## src/rtl/flop_bank.sv

```systemverilog
// flop_bank: WIDTH-bit register with runtime-selectable per-bit behaviour
// (D, T, JK, SR) or whole-word shift/rotate. It also provides a synchronous
// clear, a clock enable, a sticky SR-conflict flag and a change-detect pulse.
module flop_bank #(
    parameter int               WIDTH     = 8,
    parameter logic [WIDTH-1:0] RESET_VAL = {WIDTH{1'b0}}
) (
    input  logic             clk,
    input  logic             rst_n,
    input  logic             en,
    input  logic             clr,
    input  logic [2:0]       mode,
    input  logic [WIDTH-1:0] a,
    input  logic [WIDTH-1:0] b,
    input  logic             ser_in,
    input  logic             err_clr,
    output logic [WIDTH-1:0] q,
    output logic [WIDTH-1:0] q_bar,
    output logic             err,
    output logic             chg
);

    typedef enum logic [2:0] {
        MODE_HOLD = 3'b000,
        MODE_D    = 3'b001,
        MODE_T    = 3'b010,
        MODE_JK   = 3'b011,
        MODE_SR   = 3'b100,
        MODE_SHL  = 3'b101,
        MODE_SHR  = 3'b110,
        MODE_ROL  = 3'b111
    } mode_e;

    logic [WIDTH-1:0] q_next;
    logic [WIDTH-1:0] sr_set;
    logic [WIDTH-1:0] sr_rst;
    logic             err_set;
    logic             err_next;

    // SR decode: a conflicting bit (s=r=1) asserts neither set nor reset, so it holds.
    assign sr_set  = a & ~b;
    assign sr_rst  = b & ~a;
    assign err_set = en & ~clr & (mode == MODE_SR) & (|(a & b));

    // Next-state selection: clr beats the enable, and the enable beats the mode.
    always_comb begin
        q_next = q;
        if (clr) begin
            q_next = RESET_VAL;
        end else if (en) begin
            case (mode_e'(mode))
                MODE_HOLD: q_next = q;
                MODE_D:    q_next = a;
                MODE_T:    q_next = q ^ a;
                // j=a, k=b: set where j&~q, keep where ~k&q (covers hold/set/reset/toggle)
                MODE_JK:   q_next = (a & ~q) | (~b & q);
                MODE_SR:   q_next = (q | sr_set) & ~sr_rst;
                MODE_SHL:  q_next = {q[WIDTH-2:0], ser_in};
                MODE_SHR:  q_next = {ser_in, q[WIDTH-1:1]};
                MODE_ROL:  q_next = {q[WIDTH-2:0], q[WIDTH-1]};
                default:   q_next = q;
            endcase
        end
    end

    // Sticky error: when a new conflict and a clear arrive together, the conflict is kept.
    always_comb begin
        err_next = err;
        if (err_set) begin
            err_next = 1'b1;
        end else if (clr || err_clr) begin
            err_next = 1'b0;
        end
    end

    // State register: reset is asynchronous; chg marks any edge that alters q.
    always_ff @(posedge clk or negedge rst_n) begin
        if (!rst_n) begin
            q   <= RESET_VAL;
            err <= 1'b0;
            chg <= 1'b0;
        end else begin
            q   <= q_next;
            err <= err_next;
            chg <= (q_next != q);
        end
    end

    assign q_bar = ~q;

endmodule
```

## config.mk

```make
export PLATFORM = asap7
export DESIGN_NAME = flop_bank
export DESIGN_NICKNAME = d
export VERILOG_FILES = /design/src/rtl/flop_bank.sv
export SDC_FILE = /design/constraint.sdc
export NUM_CORES = 1
export LEC_CHECK = 0
export BUFFER_PORTS_ARGS = -buffer_cell BUFx3_ASAP7_75t_R
export CAP_MARGIN = 20
export CORE_UTILIZATION = 45
export CORNER = TC
export CTS_CLUSTER_SIZE = 20
export DETAILED_ROUTE_END_ITERATION = 8
export HOLD_SLACK_MARGIN = 12.0
export PLACE_DENSITY = 0.73
export RECOVER_POWER = 100
export SLEW_MARGIN = 20
export SYNTH_ARGS = -nofsm -noshare
export SYNTH_HDL_FRONTEND = slang
export SYNTH_SLANG_ARGS = --single-unit
```

## constraint.sdc

```tcl
# times in ps, capacitances in fF
create_clock -name clk -period 270 [get_ports clk]
set_input_delay 27 -clock clk [delete_from_list [all_inputs] [get_ports clk]]
set_output_delay 27 -clock clk [all_outputs]
set_load 3 [all_outputs]
```

== Word-level counts from Yosys, hierarchy flattened ==
Index checks and enable logic that the tools add are counted.
Widths: inputs -> output; s select.
Storage, ports and cells
  register bits after elaboration: 10
  input bits: 25
  output and inout bits: 18
  logic and storage cells: 37
Operators by class
  equality and inequality tests: 8
  multiplexer cells: 5
  bitwise logic cells: 17
  reduce and logical (&&, ||, !) cells: 4
Operators by type and width (number)
  $pmux 8 s8: 1
  $and 8x8->8: 6
  $not 8->8: 4
  $mux 8: 2
  $or 8x8->8: 2
  $eq 3x3->1 const B: 4
  $ne 8x8->1: 1
  $reduce_or 8->1: 1
  $xor 8x8->8: 1
  $eq 3x2->1 const B: 2
  $and 1x1->1: 3
  $eq 3x1->1 const B: 1
  $logic_not 3->1: 1
  $mux 1: 2
  $reduce_bool 2->1: 1
  $logic_or 1x1->1: 1
  $not 1->1: 1

== Logic depth before layout (Yosys ltp) ==
Gate-level depths: netlist (run 1).
  depth in word-level cells: 8
  mapped depth: 10
  gate-level depth less buffers: 8

== Worst setup path before layout (run 1) ==
No wires, ideal clock.
  path kind: reg2reg
  start: register q[1]
  end: register chg
  library setup time: 8.5 ps
  arrival time: 319.1 ps
  data required time: 261.5 ps
  slack: -57.5 ps
  cell stages (with the launch flop): 9
  buffers on the path: 0
  clock period less this slack: 327.5 ps
  path through: DFFASRHQNx1 INVx1 AND2x2 OA21x2 OAI21x1 AO21x1 AO21x1 OR5x1 OR4x1
On the way
  longest elaborated chain between the ends: 7
  elaborated cells between the ends (all ways): 11
  those cells by class: eq/ne: 1; mux: 3; bitwise: 7
Ends and longest elaborated chain
  start: declaration: line 17  | output logic [WIDTH-1:0] q,
  start signal: assignment: line 83  | q <= q_next;
  $not 8->8: line 56  | MODE_JK: q_next = (a & ~q) | (~b & q);
  $and 8x8->8: line 56
  $or 8x8->8: line 56
  $pmux 8 s8: line 51  | case (mode_e'(mode))
  $mux 8: line 50  | end else if (en) begin
  $mux 8: line 48  | if (clr) begin
  $ne 8x8->1 *: line 85  | chg <= (q_next != q);
  end signal: assignment: line 85
  end: declaration: line 20  | output logic chg
Mark *: on every way between the ends. The rest lies on a longest branch, timed or not.
A chain may end at the register's enable or synchronous reset.

== Worst setup path in the final report (run 1) ==
  start: register q[0]
  end: register chg
The elaborated chain is that of the path after synthesis.

==> results of run 1 <==
==> cell usage after synthesis <==
cell type | n | share of area
INVx3 | 1 | 0.0033
OR3x2 | 1 | 0.0047
NAND2x1 | 7 | 0.028
AO22x1 | 4 | 0.024
OR4x1 | 4 | 0.019
OR2x2 | 7 | 0.028
AOI211x1 | 2 | 0.016
OR5x1 | 1 | 0.0054
AO221x1 | 1 | 0.0067
OA211x2 | 11 | 0.059
AND3x4 | 1 | 0.0094
BUFx3 | 3 | 0.012
DFFASRHQNx1 | 10 | 0.17
INVx1 | 20 | 0.040
MAJx2 | 1 | 0.0060
BUFx2 | 6 | 0.020
OA22x2 | 1 | 0.0067
AOI21x1 | 4 | 0.021
OAI22x1 | 2 | 0.013
BUFx5 | 1 | 0.0054
INVx2 | 2 | 0.0054
OR3x1 | 6 | 0.024
AO21x1 | 19 | 0.076
OA21x2 | 16 | 0.075
BUFx6f | 4 | 0.027
TIEHIx1 | 1 | 0.0020
OAI21x1 | 15 | 0.080
NOR3x1 | 1 | 0.0074
AO32x1 | 5 | 0.027
AND3x1 | 12 | 0.048
AOI221x1 | 1 | 0.0094
NOR2x1 | 11 | 0.044
NAND2x2 | 1 | 0.0067
AND2x2 | 16 | 0.064
==> cell usage in the layout, fill, tap and decap left out, types with 2 or more instances in the layout <==
| cell type | n |
|---|---|
| AND2x2 | 15 |
| AND3x1 | 12 |
| AO21x1 | 19 |
| AO22x1 | 4 |
| AO32x1 | 5 |
| AOI211x1 | 2 |
| AOI21x1 | 4 |
| BUFx2 | 27 |
| BUFx3 | 66 |
| BUFx6f | 4 |
| DFFASRHQNx1 | 10 |
| INVx1 | 17 |
| INVx2 | 5 |
| NAND2x1 | 7 |
| NOR2x1 | 11 |
| OA211x2 | 11 |
| OA21x2 | 16 |
| OAI21x1 | 15 |
| OAI22x1 | 2 |
| OR2x2 | 7 |
| OR3x1 | 6 |
| OR4x1 | 4 |
| TIEHIx1 | 10 |
==> layer usage <==
| layer | wire, um | GRT usage |
|---|---|---|
| M7 | 0 | 0 |
| M2 | 207 | 0.1884 |
| M5 | 19 | 0.02143 |
| M6 | 0 | 0 |
| M4 | 56 | 0.02833 |
| M3 | 292 | 0.1889 |
==> critical path, delay by kind of cell, from the launching register on <==
| family | cells | cell delay, ps |
|---|---|---|
| compound gates | 3 | 81 |
| flops | 1 | 76 |
| simple gates | 4 | 138 |
==> report_power, final <==
group	total, uW	leakage [uW]	switching (uW)	internal [uW]
Combinational	107	0.0260	52.0	55.4
Clock	25.5	0.000205	14.1	11.4
Sequential	35.2	0.00152	2.50	32.7
==> layout make-up <==
class | instances | area (um2)
multi-input combinational | 150 | 15.53
sequential | 10 | 3.791
clock buffer | 3 | 0.2187
fill | 291 | 16.01
timing repair buffer | 94 | 8.106
tie | 10 | 0.4374
inverter | 23 | 1.108
tap | 50 | 1.458
==> per-stage QoR <==
stage,instance area (um2),utilization,worst slack [ps]
CTS,30.72,0.6584,-30.05
detailed placement,30.20,0.6472,-25.75
floorplan,22.21,-,-43.06
global placement,30.20,0.6472,-23.39
global route,30.65,0.6569,-35.93
finish,30.65,0.6569,-30.69
==> path summary, 6_finish.rpt <==
check	from	to	slack (ps)	cells after the start
setup / recovery	q[0]	chg	-31	7
hold / removal	rst_n	q[1]	17	3
setup reg to reg	q[0]	chg	-31	7
hold reg to reg	err	err	87	3
max in group asynchronous	rst_n	q[5]	237	3
min in group clk	clr	q[1]	22	3
==> state kept, by name, indices dropped and copies added, names as in the netlist <==
register / flops
chg: 1
q: 8
err: 1
==> repair_timing <==
item / CTS / global route
resized for setup: 0 / 1
gates cloned: 0 / 0
setup buffers: 1 / 2
setup endpoints to repair: 2 / 3
pin swaps: 0 / 6
endpoints found under the hold margin: 12 / 0
hold buffers: 3 / 0
==> logic make-up (layout without fill, tap and decap cells) <==
group | count (synthesis) | after routing | synth area share
other | 1 | 10 | 0.002009
AND/OR/NAND/NOR | 68 | 68 | 0.2894
AO/OA/AOI/OAI | 81 | 81 | 0.4153
adder cells (fa/ha/maj) | 1 | 1 | 0.006028
flip-flops | 10 | 10 | 0.1741
buffers and inverters | 37 | 120 | 0.1132
==> results.sh, run 1 <==
export IMPL_status="finished, violations left"
export IMPL_violations="negative setup slack"
export IMPL_final_min_clock_period_ps=300.7
export IMPL_ys_types=34
export IMPL_postRouteAntennaNets=0
export IMPL_cts_buffer_depth=2
export IMPL_ios=43
export IMPL_fin_cells=340
export IMPL_start_kind="flip-flop"
export IMPL_initial_core_util=0.4666
export IMPL_core_region_area_um2=46.66
export IMPL_tightest_slew_ps=49.31
export IMPL_ir_drop_mv=1.296
export IMPL_pwr_density_cell_nw_per_um2=5487
export IMPL_synthCells=198
export IMPL_fin_skew_ps=2.381
export IMPL_drc=0
export IMPL_vias_per_cell=6.471
export IMPL_vias=2200
export IMPL_critPathMaxFanout=5
export IMPL_drive_above_1_share=0.5448
export IMPL_cts_root_buf="BUFx2"
export IMPL_timing_setup_tns_ps=-30.69
export IMPL_ys_seq_area_frac=0.1741
export IMPL_routed_wl_um=576
export IMPL_syn_avg_cell_area_um2=0.1099
export IMPL_grt_max_degree=12
export IMPL_crit_path_cell_trace="OR4x1 > OA211x2 > OA211x2 > NOR2x1 > OAI21x1 > OR5x1 > OR4x1"
export IMPL_port_buffers=42
export IMPL_htreeDepth=1
export IMPL_ys_ff_latch=10
export IMPL_total_power_uw=168.2
export IMPL_required_ps=304
export IMPL_hold_path_class="in2async"
export IMPL_grt_ovfl_total=0
export IMPL_yosysWarnings=1
export IMPL_synth_area_um2=21.77
export IMPL_hold_viol_final=0
export IMPL_drtIter0Drc=27
export IMPL_fmax_ghz=3.326
export IMPL_rsz0062_at_grt="true"
export IMPL_placedCellCount=331
export IMPL_crit_type="reg2reg"
export IMPL_cap_viol_max_count=0
export IMPL_grt_pass1_wl_um=899
export IMPL_dr_pass1_iters=3
export IMPL_crit_arrival_ps=335
export IMPL_cts_sinks=10
export IMPL_antennaDiodeCount=0
export IMPL_leakagePower_uw=0.02776
export IMPL_max_stage_delay_ps=76
export IMPL_relSlewSlack=0.8459
export IMPL_fp_row_count=25
export IMPL_hpwl_um=496.3
export IMPL_routedWlPerCell_um=1.694
export IMPL_worstSetupEndpointType="flip-flop"
export IMPL_fin_ws_ps=-30.69
export IMPL_path_clk_slew_ps=18
export IMPL_track_usage=0.08868
export IMPL_timing_hold_ws_ps=16.54
export IMPL_period_share=1.114
export IMPL_area_growth_pct=40.79
export IMPL_cp_slowest_cell="DFFASRHQNx1"
export IMPL_grt_pass1_vias=2045
export IMPL_die_height_um=8.955
export IMPL_slew_violations=0
export IMPL_nets=317
export IMPL_dieArea_um2=80.19
export IMPL_setup_viol=1
export IMPL_die_w_um=8.955
export IMPL_cts_buffers=3
export IMPL_cts_tree="built"
export IMPL_insertion_delay_ps=39
export IMPL_finalWeightedCongestion=0.5476
Note: power is estimated with default switching activity, not from simulation.
==> run 2, diff against run 1 <==
--- a/config.mk
+++ b/config.mk
@@ -7,12 +7,11 @@
 export LEC_CHECK = 0
 export BUFFER_PORTS_ARGS = -buffer_cell BUFx3_ASAP7_75t_R
 export CAP_MARGIN = 20
-export CORE_UTILIZATION = 45
+export CORE_UTILIZATION = 30
 export CORNER = TC
 export CTS_CLUSTER_SIZE = 20
 export DETAILED_ROUTE_END_ITERATION = 8
 export HOLD_SLACK_MARGIN = 12.0
-export PLACE_DENSITY = 0.73
 export RECOVER_POWER = 100
 export SLEW_MARGIN = 20
 export SYNTH_ARGS = -nofsm -noshare
==> results.sh, run 2 (synthesis gave the netlist of run 1 again) <==
export IMPL_status="finished, violations left"
export IMPL_violations="negative setup slack"
export IMPL_area_growth_pct=42.87
export IMPL_grt_pass1_wl_um=966
export IMPL_cts_root_buf="BUFx2"
export IMPL_timing_rr_end="chg"
export IMPL_critPathLaunch="q[0]"
export IMPL_required_ps=303
export IMPL_hold_path_class="in2async"
export IMPL_postRouteAntennaNets=0
export IMPL_fillers=410
export IMPL_dieArea_um2=110.6
export IMPL_drc=0
export IMPL_r2r_slack_ps=-27
export IMPL_crit_type="reg2reg"
export IMPL_relSlewSlack=0.8549
export IMPL_cts_buffer_depth=2
export IMPL_multi_input_area_um2=15.47
export IMPL_routedWlPerCell_um=1.697
export IMPL_layout_common_cells="BUFx3 (68), BUFx2 (25), AO21x1 (19), INVx1 (18)"
export IMPL_grt_ovfl_total=0
export IMPL_hpwl_um=519
export IMPL_nets=318
export IMPL_die_w_um=10.52
export IMPL_pwr_density_cell_nw_per_um2=5422
export IMPL_routed_wl_um=599
export IMPL_wl_m3_um=292
export IMPL_insertion_delay_ps=39
export IMPL_period_share=1.102
export IMPL_fin_skew_ps=2.102
export IMPL_start_kind="flip-flop"
export IMPL_die_height_um=10.52
export IMPL_path_clk_slew_ps=18
export IMPL_grt_pass1_vias=2038
export IMPL_htreeDepth=1
export IMPL_tightest_slew_ps=46.42
export IMPL_antennaDiodeCount=0
export IMPL_drt_m2_wl_um=239
export IMPL_slew_violations=0
export IMPL_fin_cells=353
export IMPL_rsz0062_at_grt="true"
export IMPL_initial_core_util=0.3068
export IMPL_reg_top3="q (8), chg (1), err (1)"
export IMPL_vias=2193
export IMPL_total_power_uw=168.6
export IMPL_cts_tree="built"
export IMPL_placedCellCount=346
export IMPL_largest_register="q"
export IMPL_crit_arrival_ps=331
export IMPL_fp_row_count=31
export IMPL_r2r_start="q[0]"
export IMPL_finalWeightedCongestion=0.5704
export IMPL_wl_m4_um=48
export IMPL_largest_reg_flops=8
export IMPL_crit_end="chg"
export IMPL_fin_ws_ps=-27.47
export IMPL_timing_setup_tns_ps=-27.47
export IMPL_port_buffers=42
export IMPL_hold_viol_final=0
export IMPL_worstSetupEndpointType="flip-flop"
export IMPL_drive_above_1_share=0.5430
export IMPL_leakagePower_uw=0.02803
export IMPL_cap_viol_max_count=0
export IMPL_drtIter0Drc=36
export IMPL_timing_hold_ws_ps=15.52
export IMPL_ios=43
export IMPL_cts_sinks=10
export IMPL_core_region_area_um2=70.96
export IMPL_cts_buffers=3
export IMPL_layout_commonest_cell="BUFx3"
export IMPL_seq_area_um2=3.791
export IMPL_track_usage=0.06729
export IMPL_final_min_clock_period_ps=297.5
export IMPL_critPathMaxFanout=4
export IMPL_dr_pass1_iters=2
export IMPL_ctsResizeCount=0
export IMPL_fmax_ghz=3.362
export IMPL_setup_viol=1
export IMPL_vias_per_cell=6.212
export IMPL_grt_max_degree=12
export IMPL_reg2reg_depth=8
export IMPL_ir_drop_mv=1.164
## run 2: worst min-delay path by stage
stage | startpoint | to | slack [ps] | depth (start not counted)
3_5_place_dp | rst_n | q[7] | 25 | 1
5_1_grt | rst_n | q[1] | 15 | 3
2_1_floorplan | rst_n | chg | 6 | 0
6_report | rst_n | q[1] | 16 | 3
4_1_cts | rst_n | q[7] | 13 | 3
3_3_place_gp | rst_n | q[7] | 25 | 1
## run 2: stage by stage
step / worst slack [ps] / util / instance area, um2
6_report: -27.47 / 0.4383 / 31.10
5_1_grt: -36.23 / 0.4383 / 31.10
4_1_cts: -28.35 / 0.4432 / 31.45
3_5_place_dp: -31.94 / 0.4358 / 30.92
3_3_place_gp: -27.46 / 0.4358 / 30.92
2_1_floorplan: -43.06 / - / 22.21
## run 2: repair_timing
item | CTS | global route
setup buffers | 1 | 0
pin swaps | 5 | 3
endpoints found under the setup margin | 1 | 3
hold buffers | 3 | 0
hold endpoints to repair | 12 | 0
## run 2: metal layers
metal,global-route usage,vias to the layer above,share of wire
M7,0,-,0
M6,0,0,0
M5,0.01300,0,0.032
M4,0.02094,20,0.080
M3,0.1338,115,0.49
M2,0.1575,1178,0.40
M1,-,880,-
## run 2: final cells by class
cell class / instances / area share
Timing Repair Buffer: 95 / 0.2663
Multi-Input combinational cell: 150 / 0.4974
Clock buffer: 3 / 0.007032
Inverter: 23 / 0.03516
Tap cell: 62 / 0.05813
Sequential cell: 10 / 0.1219
Tie cell: 10 / 0.01406
## run 2: critical path, cell delays in order (launching register included)
cell         delay (ps)
DFFASRHQNx1          72
BUFx3                29
OR3x1                27
AO21x1               20
OA211x2              37
NOR2x1               17
OAI21x1              11
OR5x1                39
OR4x1                39
## run 2: where the power goes
part	switching [uW]	internal [uW]	leakage, uW
clock	14.0	11.4	0.000205
sequential	2.38	32.7	0.00152
combinational	52.0	56.1	0.0263
total	68.4	100	0.0280
==> run 3, diff against run 2 <==
--- a/config.mk
+++ b/config.mk
@@ -5,12 +5,12 @@
 export SDC_FILE = /design/constraint.sdc
 export NUM_CORES = 1
 export LEC_CHECK = 0
-export BUFFER_PORTS_ARGS = -buffer_cell BUFx3_ASAP7_75t_R
 export CAP_MARGIN = 20
 export CORE_UTILIZATION = 30
 export CORNER = TC
 export CTS_CLUSTER_SIZE = 20
 export DETAILED_ROUTE_END_ITERATION = 8
+export DONT_BUFFER_PORTS = 1
 export HOLD_SLACK_MARGIN = 12.0
 export RECOVER_POWER = 100
 export SLEW_MARGIN = 20
==> results.sh, run 3 (synthesis gave the netlist of run 1 again) <==
export IMPL_fp_row_count=31
export IMPL_critPathMaxFanout=5
export IMPL_cts_tree="built"
export IMPL_path_clk_slew_ps=22
export IMPL_dp_slack_ps=-25.79
export IMPL_cts_buffer_depth=2
export IMPL_hold_path_class="in2async"
export IMPL_port_buffers=0
export IMPL_largest_register="q"
export IMPL_routedWlPerCell_um=2.036
export IMPL_htreeDepth=1
export IMPL_crit_type="reg2reg"
export IMPL_r2r_start="q[0]"
export IMPL_r2r_slack_ps=-25
export IMPL_slew_violations=0
export IMPL_grt_pass1_vias=1925
export IMPL_tightest_slew_ps=54.75
export IMPL_vias=2078
export IMPL_postRouteAntennaNets=0
export IMPL_rsz0062_at_grt="true"
export IMPL_start_kind="flip-flop"
export IMPL_ir_drop_mv=1.765
export IMPL_worstSetupEndpointType="flip-flop"
export IMPL_nets=268
export IMPL_grt_pass1_wl_um=966
export IMPL_relSlewSlack=0.8289
export IMPL_finish_utilization=0.3748
export IMPL_pwr_density_cell_nw_per_um2=5786
export IMPL_die_height_um=10.52
export IMPL_ios=43
export IMPL_drc=0
export IMPL_fin_ws_ps=-24.57
export IMPL_track_usage=0.06898
export IMPL_antennaDiodeCount=0
export IMPL_final_min_clock_period_ps=294.6
export IMPL_dr_pass1_iters=4
export IMPL_finalWeightedCongestion=0.5631
export IMPL_multi_input_area_um2=15.53
export IMPL_initial_core_util=0.3068
export IMPL_cts_root_buf="BUFx2"
export IMPL_hpwl_um=481.7
export IMPL_drive_above_1_share=0.4545
export IMPL_die_w_um=10.52
export IMPL_seq_area_um2=3.791
export IMPL_crit_arrival_ps=332
export IMPL_status="finished, violations left"
export IMPL_core_region_area_um2=70.96
export IMPL_reg2reg_depth=7
export IMPL_fin_skew_ps=3.281
export IMPL_period_share=1.091
export IMPL_leakagePower_uw=0.02182
export IMPL_grt_ovfl_total=0
export IMPL_layout_common_cells="BUFx2 (31), AO21x1 (19), INVx1 (17), BUFx3 (17), OA21x2 (16)"
export IMPL_setup_viol=2
export IMPL_drtIter0Drc=42
export IMPL_reg_top3="q (8), chg (1), err (1)"
export IMPL_dieArea_um2=110.6
export IMPL_fmax_ghz=3.395
export IMPL_area_growth_pct=22.17
export IMPL_vias_per_cell=6.836
export IMPL_grt_max_degree=27
export IMPL_cts_buffers=3
export IMPL_routed_wl_um=619
export IMPL_layout_commonest_cell="BUFx2"
export IMPL_hold_viol_final=0
export IMPL_cap_viol_max_count=0
export IMPL_cts_sinks=10
export IMPL_insertion_delay_ps=40
export IMPL_largest_reg_flops=8
export IMPL_timing_rr_end="chg"
export IMPL_fillers=403
export IMPL_violations="negative setup slack"
export IMPL_required_ps=308
## run 3: through the flow
stage	std cells	hold slack (ps)	setup TNS, ps	instance area [um2]	power [uW]
after global placement	283	6.234	-23.70	25.12	110.4
after global routing	304	13.76	-51.46	26.59	160.2
after detailed placement	283	6.226	-25.79	25.12	110.5
after floorplan	207	5.837	-43.06	22.21	103.9
after CTS	304	13.14	-25.09	26.77	155.9
final	304	13.37	-26.86	26.59	153.9
## run 3: layout make-up
cell class                      instances  area share
Clock buffer                            4     0.01480
Inverter                               23     0.04167
Multi-Input combinational cell        150      0.5839
Sequential cell                        10      0.1425
Tap cell                               62     0.06798
Tie cell                               10     0.01645
Timing Repair Buffer                   45      0.1327
## run 3: worst max path at each step
stage | startpoint | end | slack, ps
floorplan | q[0] | chg | -43
global placement | q[3] | chg | -24
detailed placement | q[0] | chg | -26
CTS | q[0] | chg | -25
global route | q[3] | chg | -32
finish | q[0] | chg | -25
## run 3: metal layers
metal / vias up / part of all wire / GRT usage / routed length (um)
M4: 22 / 0.14 / 0.03123 / 86
M1: 781 / - / - / -
M5: 0 / 0.037 / 0.01568 / 23
M6: 0 / 0 / 0 / 0
M7: - / 0 / 0 / 0
M3: 158 / 0.48 / 0.1380 / 298
M2: 1117 / 0.34 / 0.1498 / 211
## run 3: report_power, final
group	total, uW	switching [uW]	internal (uW)
Sequential	35.3	2.68	32.6
Combinational	78.9	39.6	39.3
Clock	39.6	16.0	23.7
Total	154	58.2	95.6
## run 3: critical path, stage by stage (launching register included)
cell         delay [ps]
DFFASRHQNx1          76
OR4x1                42
OA211x2              35
OA211x2              34
NOR2x1               16
OAI21x1              11
OR5x1                38
OR4x1                38
## run 3: timing repair
action	CTS	global route
resized for setup	0	2
pin swaps	5	6
hold endpoints to repair	20	0
setup buffers	1	0
endpoints found under the setup margin	1	3
hold buffers	16	0
